<file path="config.mk">
export PLATFORM = asap7
export DESIGN_NAME = keypad_scanner
export DESIGN_NICKNAME = d
export VERILOG_FILES = /design/src/rtl/keypad_scanner.sv
export SDC_FILE = /design/constraint.sdc
export NUM_CORES = 1
export LEC_CHECK = 0
export BUFFER_PORTS_ARGS = -buffer_cell BUFx2_ASAP7_75t_R
export CAP_MARGIN = 10
export CORE_AREA = 1 1 11.7 11.9
export CORNER = WC
export CTS_CLUSTER_SIZE = 28
export DETAILED_ROUTE_END_ITERATION = 8
export DIE_AREA = 0 0 12.7 12.9
export GPL_TIMING_DRIVEN = 0
export PLACE_DENSITY = 0.59
export SYNTH_ARGS = -nofsm -noshare
export SYNTH_HDL_FRONTEND = slang
export SYNTH_SLANG_ARGS = --single-unit
</file>
<file path="constraint.sdc">
# times in ps, capacitances in fF
create_clock -name clk -period 810 [get_ports clk]
set_input_delay 121.5 -clock clk [delete_from_list [all_inputs] [get_ports clk]]
set_output_delay 121.5 -clock clk [all_outputs]
set_load 0.5 [all_outputs]
</file>
<file path="src/rtl/keypad_scanner.sv">
// 4x4 keypad scanner: walks an active-low column drive, debounces press and
// release of one key, and strobes the accepted column/row index.
module keypad_scanner #(
    parameter int unsigned SCAN_DIV     = 5000,
    parameter int unsigned DEBOUNCE_CNT = 100000
) (
    input  logic       clk,
    input  logic       rst,
    input  logic [3:0] row,
    output logic [3:0] col,
    output logic [2:0] selC,
    output logic [2:0] selF,
    output logic       enable,
    output logic       pressed
);

    localparam int unsigned DW = $clog2(SCAN_DIV);
    localparam int unsigned CW = $clog2(DEBOUNCE_CNT);
    localparam logic [DW-1:0] DIV_LAST   = DW'(SCAN_DIV - 1);
    localparam logic [DW-1:0] DIV_SETTLE = DW'(2);
    localparam logic [CW-1:0] CNT_LAST   = CW'(DEBOUNCE_CNT - 1);

    typedef enum logic [1:0] {
        SCAN,
        DEBOUNCE,
        HELD,
        RELEASE
    } state_e;

    state_e        state_q, state_d;
    logic [3:0]    row_meta_q, rs_q;
    logic [1:0]    c_q, c_d;
    logic [1:0]    r_q, r_d;
    logic [DW-1:0] div_q, div_d;
    logic [CW-1:0] cnt_q, cnt_d;
    logic [1:0]    sel_c_q, sel_c_d;
    logic [1:0]    sel_f_q, sel_f_d;
    logic          enable_q, enable_d;
    logic          pressed_q, pressed_d;
    logic [1:0]    low_idx;

    always_ff @(posedge clk or negedge rst) begin
        if (!rst) begin
            state_q    <= SCAN;
            row_meta_q <= '1;
            rs_q       <= '1;
            c_q        <= '0;
            r_q        <= '0;
            div_q      <= '0;
            cnt_q      <= '0;
            sel_c_q    <= '0;
            sel_f_q    <= '0;
            enable_q   <= 1'b0;
            pressed_q  <= 1'b0;
        end else begin
            state_q    <= state_d;
            row_meta_q <= row;
            rs_q       <= row_meta_q;
            c_q        <= c_d;
            r_q        <= r_d;
            div_q      <= div_d;
            cnt_q      <= cnt_d;
            sel_c_q    <= sel_c_d;
            sel_f_q    <= sel_f_d;
            enable_q   <= enable_d;
            pressed_q  <= pressed_d;
        end
    end

    // Lowest-numbered low row wins when several rows are pulled low together.
    always_comb begin
        if (!rs_q[0])      low_idx = 2'd0;
        else if (!rs_q[1]) low_idx = 2'd1;
        else if (!rs_q[2]) low_idx = 2'd2;
        else               low_idx = 2'd3;
    end

    always_comb begin
        state_d   = state_q;
        c_d       = c_q;
        r_d       = r_q;
        div_d     = div_q;
        cnt_d     = cnt_q;
        sel_c_d   = sel_c_q;
        sel_f_d   = sel_f_q;
        enable_d  = 1'b0;
        pressed_d = pressed_q;
        case (state_q)
            SCAN: begin
                if (div_q >= DIV_SETTLE && rs_q != '1) begin
                    r_d     = low_idx;
                    cnt_d   = '0;
                    state_d = DEBOUNCE;
                end else if (div_q == DIV_LAST) begin
                    div_d = '0;
                    c_d   = c_q + 2'd1;
                end else begin
                    div_d = div_q + 1'b1;
                end
            end
            DEBOUNCE: begin
                if (rs_q[r_q]) begin
                    div_d   = '0;
                    state_d = SCAN;
                end else if (cnt_q == CNT_LAST) begin
                    sel_c_d   = c_q;
                    sel_f_d   = r_q;
                    enable_d  = 1'b1;
                    pressed_d = 1'b1;
                    state_d   = HELD;
                end else begin
                    cnt_d = cnt_q + 1'b1;
                end
            end
            HELD: begin
                if (rs_q == '1) begin
                    cnt_d   = '0;
                    state_d = RELEASE;
                end
            end
            RELEASE: begin
                if (rs_q != '1) begin
                    state_d = HELD;
                end else if (cnt_q == CNT_LAST) begin
                    pressed_d = 1'b0;
                    c_d       = c_q + 2'd1;
                    div_d     = '0;
                    state_d   = SCAN;
                end else begin
                    cnt_d = cnt_q + 1'b1;
                end
            end
            default: state_d = SCAN;
        endcase
    end

    always_comb begin
        col     = ~(4'b0001 << c_q);
        selC    = {1'b0, sel_c_q};
        selF    = {1'b0, sel_f_q};
        enable  = enable_q;
        pressed = pressed_q;
    end

endmodule

</file>
==> results of run 1 <==
-- critical path, cell delays in order, from the launching register on --
cell and delay [ps]:
DFFASRHQNx1 131, OR5x2 108, OR5x1 89, OR4x1 80, OA211x2 71, BUFx6f 36, BUFx12f 34, AO21x2 43
NAND2x2 18
-- final timing paths --
| kind | startpoint | end | depth (start not counted) |
|---|---|---|---|
| max in group asynchronous | rst | rs_q[0] | 2 |
| min in group asynchronous | rst | cnt_q[9] | 1 |
| hold / removal | row[3] | row_meta_q[3] | 1 |
| setup reg to reg | cnt_q[1] | cnt_q[6] | 8 |
| setup / recovery | cnt_q[1] | cnt_q[6] | 8 |
| hold reg to reg | row_meta_q[3] | rs_q[3] | 1 |
-- synth_stat cells (4+ instances only) --
library cell,count
NAND2x1,21
AO21x1,19
OA211x2,4
OR4x1,11
AND2x2,9
OR3x1,13
DFFASRHQNx1,50
OA21x2,23
AND4x1,5
BUFx2,15
OAI21x1,17
NOR2x1,11
AND3x1,7
AOI21x1,8
INVx1,47
OR2x2,5
-- report_power, final --
part           switching (mW)  internal, mW  leakage (nW)  total [mW]
logic                  0.0588        0.0464           389       0.106
clock network          0.0181        0.0144          15.2      0.0325
registers             0.00694        0.0464          99.2      0.0534
total                  0.0838         0.107           503       0.191
-- per-layer routing --
| metal | GRT usage [%] | up-vias | wire (um) |
|---|---|---|---|
| M2 | 12.6 | 1619 | 287 |
| M3 | 11.2 | 101 | 367 |
| M4 | 1.37 | 19 | 34 |
| M5 | 1.26 | 0 | 13 |
| M1 | - | 1125 | - |
| M6 | 0 | 0 | 0 |
| M7 | 0 | - | 0 |
-- through the flow --
stage | std cells | instance area [sq um] | utilization, %
finish | 458 | 49.1 | 42.8
global route | 458 | 49.1 | 42.8
CTS | 458 | 49.1 | 42.8
detailed placement | 450 | 48.2 | 42.0
global placement | 449 | 47.9 | 41.7
floorplan | 354 | 44.5 | -
-- cell families (layout without fill, tap and decap cells) --
family                    Yosys count  in the layout
DFF                                50             50
AOI/OAI and AO/OA                  82             82
and+or+nand+nor                   102            102
buffers and inverters              67             91
other                               2             52
xor gates and xnor gates            1              1
-- cell type report --
type / instances / area [sq um] / area share, %
Clock buffer: 7 / 0.787 / 1.60
Clock inverter: 1 / 0.102 / 0.208
Multi-Input combinational cell: 185 / 19.3 / 39.2
Timing Repair Buffer: 16 / 1.43 / 2.91
Buffer: 20 / 1.91 / 3.89
Sequential cell: 50 / 19.0 / 38.6
Tie cell: 52 / 2.27 / 4.63
Inverter: 47 / 2.06 / 4.19
Tap cell: 80 / 2.33 / 4.75
-- flip-flops by register name, summed over array words and instances (netlist names) --
name        count
c_q             2
cnt_q          17
div_q          13
enable          1
pressed         1
r_q             2
row_meta_q      4
rs_q            4
sel_c_q         2
sel_f_q         2
state_q         2
==> metrics.md, run 1 <==
| Metric | Value |
|---|---|
| CTS tree | `done` |
| Die Area | `about 160 sq um` |
| Rel. slew slack | `57.7%` |
| Tightest Pin Transition | `about 140 ps` |
| H-tree levels | `2` |
| Period utilization | `78.4%` |
| Largest net degree at the start of global routing | `29` |
| Std-Cell Rows | `40` |
| Main synth FF type | `DFFASRHQNx1` |
| Ys Warns | `1` |
| WP data arrival | `697 ps` |
| CTS clock-pin slew for the worst setup and hold paths | `43 ps` |
| Sequential-to-total area share from yosys stat | `44.8%` |
| Initial DRC Count | `89` |
| Fin. Hold Viols | `0` |
| Most frequent cells in the layout | `DFFASRHQNx1, TIEHIx1, INVx1` |
| Status | `complete, no violations` |
| Crit path max fanout | `10` |
| Setup violators final | `0` |
| Fillers | `590` |
| Fmax | `~1600 MHz` |
| Pleak | `503 nW` |
| Die X | `approximately 13 um` |
| Maxcap violations | `0` |
| Final worst path period need | `between 600 and 700 ps` |
| Cells after Synth | `304` |
| Drt pass-1 iters | `3` |
| I/O pin count | `18` |
| First-pass GRT wire length | `approximately 1.2 mm` |
| Register-to-register setup slack | `between 150 and 200 ps` |
| Power density cells | `3900 mW/mm^2` |
| Port Buf Inserts | `15` |
| Min-delay worst type | `in -> reg` |
| Initial Util | `36.8%` |
| Post-synthesis simple-gate area fraction | `23.7%` |
| # hold bufs at CTS | `0` |
| CTS resizes | `0` |
| Element type at the critical path start | `flip-flop` |
| Final WS setup | `175 ps` |
| Pre-CTS setup slack | `180 ps` |
| Setup bufs post-CTS | `0` |
| Worst EP required | `872 ps` |
| DRC violations left | `0` |
| Vias after detailed routing | `2864` |
| Clock Sink Count | `50` |
| Top area cells in the synthesized netlist | `DFFASRHQNx1, OA21x2, INVx1, OAI21x1, NAND2x1` |
| Longest Clk Path Bufs | `2` |
| Root buf cell | `BUFx4` |
| Xor-xnor portion of the synthesized cell area | `0.379%` |
| Synthesis-to-layout area growth | `16.2%` |
| FF+latch count, synth | `50` |
| Slew Limit Fails | `0` |
| Main combinational cell family by area after synthesis | `simple AND/OR/NAND/NOR gates` |
| Complex-gate fraction of the synthesized area | `21.5%` |
| Setup crit end kind | `flip-flop` |
| Post-synthesis adder-cell area fraction | `0%` |
| Pwr Total | `191 uW` |
| RSZ-0062 raised after global routing | `false` |
| Syn Std Cell Area | `42.3 sq um` |
| Post-synth cell types | `38` |
| Via density | `6.25` |
| Kind of critical path | `reg -> reg` |
| Placer Congestion | `0.507` |
| Avg WL per Cell | `1.53 um` |
| Setup Skew | `6.28 ps` |
| Worst vdd ir | `1960 uV` |
| Layout cell share with drive strength beyond 1 | `27.0%` |
| Worst hold slack | `30.8 ps` |
| Diodes inserted | `0` |
| Number of buffers created by CTS | `5` |
| Synth async-reset ratio | `100%` |
| Synth top area share | `44.8%` |
| Die Y | `about 13 um` |
| Global route overflow | `0` |
| GRT Overall Usage | `5.44%` |
| Setup TNS | `0 ps` |
| Core area | `115 sq um` |
| Synth Area per Inst | `0.139 sq um` |
| Clock Latency Late Sink | `84 ps` |
| DRT antenna net count | `0` |
| Leading area contributor after synthesis | `DFFASRHQNx1` |
| Detail Placement HPWL | `521 um` |
| Routed WL | `approximately 700 um` |
| # nets final | `383` |
| Vias in the first global route | `2676` |
No activity file was read; power rests on OpenSTA's default activity.
==> run 2: changes to the inputs <==
==> config.mk (replaced) <==
export PLATFORM = asap7
export DESIGN_NAME = keypad_scanner
export DESIGN_NICKNAME = d
export VERILOG_FILES = /design/src/rtl/keypad_scanner.sv
export SDC_FILE = /design/constraint.sdc
export NUM_CORES = 1
export LEC_CHECK = 0
export ABC_AREA = 1
export BUFFER_PORTS_ARGS = -buffer_cell BUFx2_ASAP7_75t_R
export CAP_MARGIN = 10
export CORE_AREA = 1 1 13 13.2
export CORNER = WC
export CTS_CLUSTER_SIZE = 28
export DETAILED_ROUTE_END_ITERATION = 8
export DIE_AREA = 0 0 14 14.2
export GPL_TIMING_DRIVEN = 0
export PLACE_DENSITY = 0.61
export SYNTH_ARGS = -nofsm -noshare
export SYNTH_HDL_FRONTEND = slang
export SYNTH_SLANG_ARGS = --single-unit
==> constraint.sdc (replaced) <==
# times in ps, capacitances in fF
create_clock -name clk -period 545 [get_ports clk]
set_input_delay 81.75 -clock clk [delete_from_list [all_inputs] [get_ports clk]]
set_output_delay 81.75 -clock clk [all_outputs]
set_load 0.5 [all_outputs]
==> metrics.md, run 2 <==
| Metric | Value |
|---|---|
| FF+latch count, synth | `50 (unchanged)` |
| Worst vdd ir | `2110 uV (+8.1%)` |
| Hold wc startpoint | `row[2]` |
| CTS tree | `done` |
| Vias in the first global route | `3420 (+28%)` |
| Drt pass-1 iters | `3 (unchanged)` |
| Leading area contributor after synthesis | `DFFASRHQNx1` |
| Synth Area per Inst | `0.130 sq um (-6.2%)` |
| Most frequent cells after synthesis | `OAI21x1, INVx1, NAND2x1` |
| Main synth FF type | `DFFASRHQNx1` |
| Syn Std Cell Area | `53.7 sq um (+27%)` |
| Sequential-to-total area share from yosys stat | `35.3% (-9.6 points)` |
| Longest Clk Path Bufs | `2 (unchanged)` |
| Avg WL per Cell | `1.62 um (+5.5%)` |
| Clock Latency Late Sink | `87 ps (+3 ps)` |
| Die Area | `199 sq um (+21%)` |
| Element type at the critical path start | `flip-flop` |
| Number of buffers created by CTS | `5 (unchanged)` |
| Setup bufs post-CTS | `0 (unchanged)` |
| Synthesis-to-layout area growth | `14.0%` |
| Tightest Pin Transition | `147 ps (+11.1 ps)` |
| Initial Util | `37.9% (+1.1 points)` |
| Largest registers | `cnt_q x17, div_q x13` |
| Maxcap violations | `0 (unchanged)` |
| Placement-stage cell area | `59.9 sq um (+24%)` |
| Slew Limit Fails | `0 (unchanged)` |
| Crit path max fanout | `10 (unchanged)` |
| Post-route cell area | `61.3 sq um (+25%)` |
| Core area | `142 sq um (+23%)` |
| Hold path depth | `2 (+1)` |
| I/O pin count | `18 (unchanged)` |
| Fmax | `2040 MHz (+30%)` |
| Final worst path period need | `489 ps (-146 ps)` |
| Worst EP required | `605 ps (-267 ps)` |
| Fillers | `730 (+24%)` |
| RSZ-0062 raised after global routing | `false` |
| CTS clock-pin slew for the worst setup and hold paths | `44 ps (about the same)` |
| Routed WL | `938 um (+33%)` |
| Post-synth cell types | `30 (-21%)` |
| Clock Sink Count | `50 (unchanged)` |
| Std-Cell Rows | `44 (+10%)` |
| Port Buf Inserts | `15 (unchanged)` |
| Min-delay worst type | `in -> reg` |
| WP data arrival | `549 ps (-148 ps)` |
| Crit Reg-Reg Startpoint | `div_q[6]` |
| Detail Placement HPWL | `708 um (+36%)` |
| Register-to-register setup slack | `56 ps (-119 ps)` |
| # nets final | `496 (+30%)` |
| Most frequent cells in the layout | `OAI21x1, INVx1, NAND2x1` |
| Die X | `14 um (+10%)` |
| Rel. slew slack | `54.2% (-3.5 points)` |
| Setup TNS | `0 ps (unchanged)` |
| Worst Reg-to-Reg Cells | `8 (unchanged)` |
| DRC violations left | `0 (unchanged)` |
| Cells after Synth | `412 (+36%)` |
| Largest net degree at the start of global routing | `27 (-6.9%)` |
| Vias after detailed routing | `3521 (+23%)` |
| Endpoint, Worst Hold | `row_meta_q[2]` |
| Fin. Hold Viols | `0 (unchanged)` |
| Setup Skew | `6.62 ps (+0.342 ps)` |
| Pleak | `630 nW (+25%)` |
| Kind of critical path | `reg -> reg` |
| Largest register FFs | `17 (unchanged)` |
| Setup crit end kind | `flip-flop` |
| Via density | `6.08 (-2.8%)` |
| Synth top area share | `35.3% (-9.6 points)` |
| Biggest register | `cnt_q` |
| Status | `complete, no violations` |
| Diodes inserted | `0 (unchanged)` |
| DRT antenna net count | `0 (unchanged)` |
| Layout cell share with drive strength beyond 1 | `17.7% (-9.3 points)` |
| GRT Overall Usage | `6.23% (+0.79 points)` |
| Most common cell after layout, fill and taps aside | `OAI21x1` |
| Pwr Total | `334 uW (+75%)` |
| Top area cells in the synthesized netlist | `DFFASRHQNx1, OAI21x1, NAND2x1, NOR2x1, INVx1` |
| Global route overflow | `0 (unchanged)` |
| Initial DRC Count | `49 (-45%)` |
| Ys Warns | `1 (unchanged)` |
| First-pass GRT wire length | `1.60 mm (+34%)` |
| Die Y | `14.2 um (+10%)` |
| Most common cell in the netlist | `OAI21x1` |
| Synth async-reset ratio | `100% (unchanged)` |
| Root buf cell | `BUFx4` |
| Placer Congestion | `0.521 (+2.9%)` |
| Worst reg2reg path endpoint | `div_q[3]` |
| H-tree levels | `2 (unchanged)` |
| Power density cells | `5460 mW/mm^2 (+40%)` |
| Period utilization | `89.7% (+11 points)` |
| Setup violators final | `0 (unchanged)` |
==> run 2: cell types whose count changed after synthesis, moves of 6 or more <==
cell     change
NAND2x2      +7
OR3x1       -11
XOR2x2       +6
OR4x1       -10
OA21x2      -22
NAND3x1     +14
NAND2x1     +32
OAI21x1     +54
INVx1       +14
AO21x1       +7
BUFx2        -9
NOR2x1      +31
NOR2x2       +6
==> run 2: report_power, final <==
group | internal (mW) | total (mW) | switching (mW)
clock | 0.0252 | 0.0527 | 0.0275
combinational | 0.0598 | 0.197 | 0.137
sequential | 0.0718 | 0.0849 | 0.0130
total | 0.157 | 0.334 | 0.177
==> run 2: repair_timing <==
item / 4_1_cts / 5_1_grt
endpoints found under the hold margin: 4 / 5
resized for setup: 0 / 0
hold buffers: 4 / 1
==> run 2: area by class of cell <==
cell class                 instances  area (sq um)  area share, %
tap                               88          2.57           4.19
clock buffer                       8         0.962           1.57
tie                               52          2.27           3.71
timing repair buffer              21          1.79           2.93
sequential                        50          19.0           30.9
buffer                            15          1.47           2.40
multi-input combinational        278          30.2           49.3
inverter                          67          3.06           5.00
==> run 2: how the worst max path moves through the flow <==
stage	from	end	slack (ps)	cells after the start
finish	div_q[6]	div_q[3]	56	8
global route	div_q[6]	div_q[2]	34	8
CTS	div_q[6]	cnt_q[8]	53	8
detailed placement	div_q[6]	div_q[2]	56	8
global placement	div_q[6]	div_q[4]	60	8
floorplan	div_q[6]	div_q[4]	95	8
==> run 2: logic make-up after synthesis <==
group / Yosys count / share of synthesized area, %
AO/OA/AOI/OAI: 112 / 23.0
XOR/XNOR: 6 / 1.79
buffers and inverters: 82 / 8.44
flip-flops: 50 / 35.3
other: 2 / 0.163
AND/OR/NAND/NOR: 160 / 31.3
==> run 2: layer usage <==
metal,vias up,global-route usage [%],wire length (um)
M1,1405,-,-
M3,117,12.8,472
M7,-,0,0
M2,1984,14.3,394
M5,0,1.80,21
M6,0,0,0
M4,15,1.42,49
==> run 2: through the flow <==
stage	hold WS (ps)	cells	util, %	worst slack (ps)
after floorplan	38.9	462	-	94.8
after global placement	68.3	565	42.0	59.6
after detailed placement	68.7	566	42.3	55.6
after CTS	0.948	578	43.2	53.4
after global routing	10.7	579	43.2	33.6
final	16.9	579	43.2	55.9
==> run 2: critical path, stage by stage, from the launching register on <==
cell and delay (ps):
DFFASRHQNx1 137, NAND3x2 50, NOR2x1 38, AOI21x1 55
NAND2x2 38, NAND2x2 46, BUFx4f 55, OAI21x1 25
OAI21x1 15
==> run 3: changes to the inputs <==
==> constraint.sdc (replaced) <==
# times in ps, capacitances in fF
create_clock -name clk -period 545 [get_ports clk]
set_input_delay 54.5 -clock clk [delete_from_list [all_inputs] [get_ports clk]]
set_output_delay 54.5 -clock clk [all_outputs]
set_load 0.5 [all_outputs]
==> metrics.md, run 3 (synthesis gave the netlist of run 2 again) <==
| Metric | Value |
|---|---|
| M2 Routed Length | `395 um (+0.25%)` |
| Vias in the first global route | `3462 (+1.2%)` |
| Fmax | `2040 MHz (about the same)` |
| Setup TNS | `0 ps (unchanged)` |
| Placer Congestion | `0.521 (unchanged)` |
| Vias after detailed routing | `3549 (+0.80%)` |
| Pwr Total | `335 uW (+0.26%)` |
| Largest register FFs | `17 (unchanged)` |
| Die Area | `199 sq um (unchanged)` |
| Diodes inserted | `0 (unchanged)` |
| Port Buf Inserts | `15 (unchanged)` |
| Pre-CTS setup slack | `55.6 ps (unchanged)` |
| GRT Overall Usage | `6.30% (+0.072 points)` |
| Routed WL | `948 um (+1.1%)` |
| Status | `complete, no violations` |
| Std-Cell Rows | `44 (unchanged)` |
| Setup crit end kind | `flip-flop` |
| M4 Wirelength | `50 um (+2.0%)` |
| H-tree levels | `2 (unchanged)` |
| Tightest Pin Transition | `135 ps (-11.4 ps)` |
| Final WS setup | `56.0 ps (+0.105 ps)` |
| Setup violators final | `0 (unchanged)` |
| Number of buffers created by CTS | `5 (unchanged)` |
| Root buf cell | `BUFx4` |
| Setup bufs post-CTS | `0 (unchanged)` |
| Fillers | `728 (-0.27%)` |
| Most frequent cells in the layout | `OAI21x1, INVx1, NAND2x1` |
| Detail Placement HPWL | `708 um (unchanged)` |
| RSZ-0062 raised after global routing | `false` |
| Avg WL per Cell | `1.62 um (about the same)` |
| Slew Limit Fails | `0 (unchanged)` |
| Core area | `142 sq um (unchanged)` |
| Setup Skew | `6.54 ps (-0.0814 ps)` |
| DRT antenna net count | `0 (unchanged)` |
| Global route overflow | `0 (unchanged)` |
| Worst vdd ir | `2120 uV (+0.17%)` |
| Rel. slew slack | `57.7% (+3.6 points)` |
| Placement-stage cell area | `59.9 sq um (unchanged)` |
| CTS clock-pin slew for the worst setup and hold paths | `44 ps (about the same)` |
| Largest registers | `cnt_q x17, div_q x13` |
| Drt pass-1 iters | `3 (unchanged)` |
| Final worst path period need | `489 ps (-0.105 ps)` |
| Post-route cell area | `61.7 sq um (+0.71%)` |
| Cell Chain, Critical Path | `NAND3x2 -> NOR2x1 -> AOI21x1 -> NAND2x2 -> NAND2x2 -> BUFx4f -> OAI21x1 -> OAI21x1` |
| I/O pin count | `18 (unchanged)` |
| First-pass GRT wire length | `1.62 mm (+1.1%)` |
| Largest net degree at the start of global routing | `27 (unchanged)` |
| WP data arrival | `549 ps (about the same)` |
| DRC violations left | `0 (unchanged)` |
| Biggest register | `cnt_q` |
| Crit path max fanout | `10 (unchanged)` |
| CTS tree | `done` |
| Kind of critical path | `reg -> reg` |
| Wire length on M3 | `480 um (+1.7%)` |
| Initial DRC Count | `57 (+16%)` |
| Via density | `6.07 (-0.24%)` |
| Longest Clk Path Bufs | `2 (unchanged)` |
| Core Util, Final | `43.5% (+0.31 points)` |
| Worst EP required | `605 ps (about the same)` |
| Pleak | `635 nW (+0.90%)` |
| Element type at the critical path start | `flip-flop` |
| CTS resizes | `0 (unchanged)` |
| # nets final | `502 (+1.2%)` |
| Clock Sink Count | `50 (unchanged)` |
| Maxcap violations | `0 (unchanged)` |
| Power density cells | `5440 mW/mm^2 (-0.46%)` |
| Die X | `14 um (unchanged)` |
| Min-delay worst type | `in -> reg` |
| CP max-delay cell | `DFFASRHQNx1` |
| Fin. Hold Viols | `0 (unchanged)` |
| Synthesis-to-layout area growth | `14.8%` |
| Initial Util | `37.9% (unchanged)` |
| Die Y | `14.2 um (unchanged)` |
| Period utilization | `89.7% (about the same)` |
| Most common cell after layout, fill and taps aside | `OAI21x1` |
| Layout cell share with drive strength beyond 1 | `18.7% (+0.99 points)` |
| Max incr delay on CP | `137 ps (about the same)` |
| Clock Latency Late Sink | `87 ps (about the same)` |
[run 3: cell count changes in the layout (fill, tap and decap cells not counted)]
cell   before  now
BUFx2      26   32
[run 3: routing by layer]
layer	global-route usage, %	up-vias	part of all wire, %
M1	-	1417	-
M6	0	0	0
M4	1.42	15	5.3
M3	13.1	110	51
M5	1.80	0	2.2
M7	0	-	0
M2	14.3	2007	42
[run 3: through the flow]
step                      instances  hold slack (ps)
after global routing            585             10.7
after CTS                       585             12.0
after detailed placement        566             61.4
after floorplan                 462             11.7
after global placement          565             61.2
final                           585             16.2
[run 3: what timing repair did]
action | CTS | global route
endpoints found under the setup margin | 0 | 0
hold buffers | 11 | 0
endpoints found under the hold margin | 28 | 0
[run 3: final timing paths]
path | start | endpoint | slack [ps] | depth (start not counted)
worst min register to register | row_meta_q[0] | rs_q[0] | 64 | 1
worst max register to register | div_q[6] | div_q[3] | 56 | 8
worst max-delay path | div_q[6] | div_q[3] | 56 | 8
max in group asynchronous | rst | state_q[1] | 423 | 4
min in group asynchronous | rst | cnt_q[8] | 23 | 3
worst min-delay path | row[0] | row_meta_q[0] | 16 | 3
[run 3: report_power, final]
group	total (mW)	internal, mW	switching [mW]	leakage (nW)
sequential	0.0849	0.0718	0.0130	99.5
clock	0.0530	0.0252	0.0278	16.7
combinational	0.197	0.0602	0.137	519
[run 3: area by class of cell]
cell class | count | area (sq um) | share of cell area [%]
inverter | 67 | 3.06 | 4.96
tap | 88 | 2.57 | 4.16
timing repair buffer | 27 | 2.23 | 3.62
multi-input combinational | 278 | 30.2 | 48.9
tie | 52 | 2.27 | 3.69
buffer | 15 | 1.47 | 2.39
clock buffer | 8 | 0.962 | 1.56
sequential | 50 | 19.0 | 30.7
[run 3: critical path, delay by kind of cell (launching register included)]
kind                   cells  cell delay (ps)
AOI/OAI and AO/OA          3               94
buffers and inverters      1               55
DFF                        1              137
and+or+nand+nor            4              171
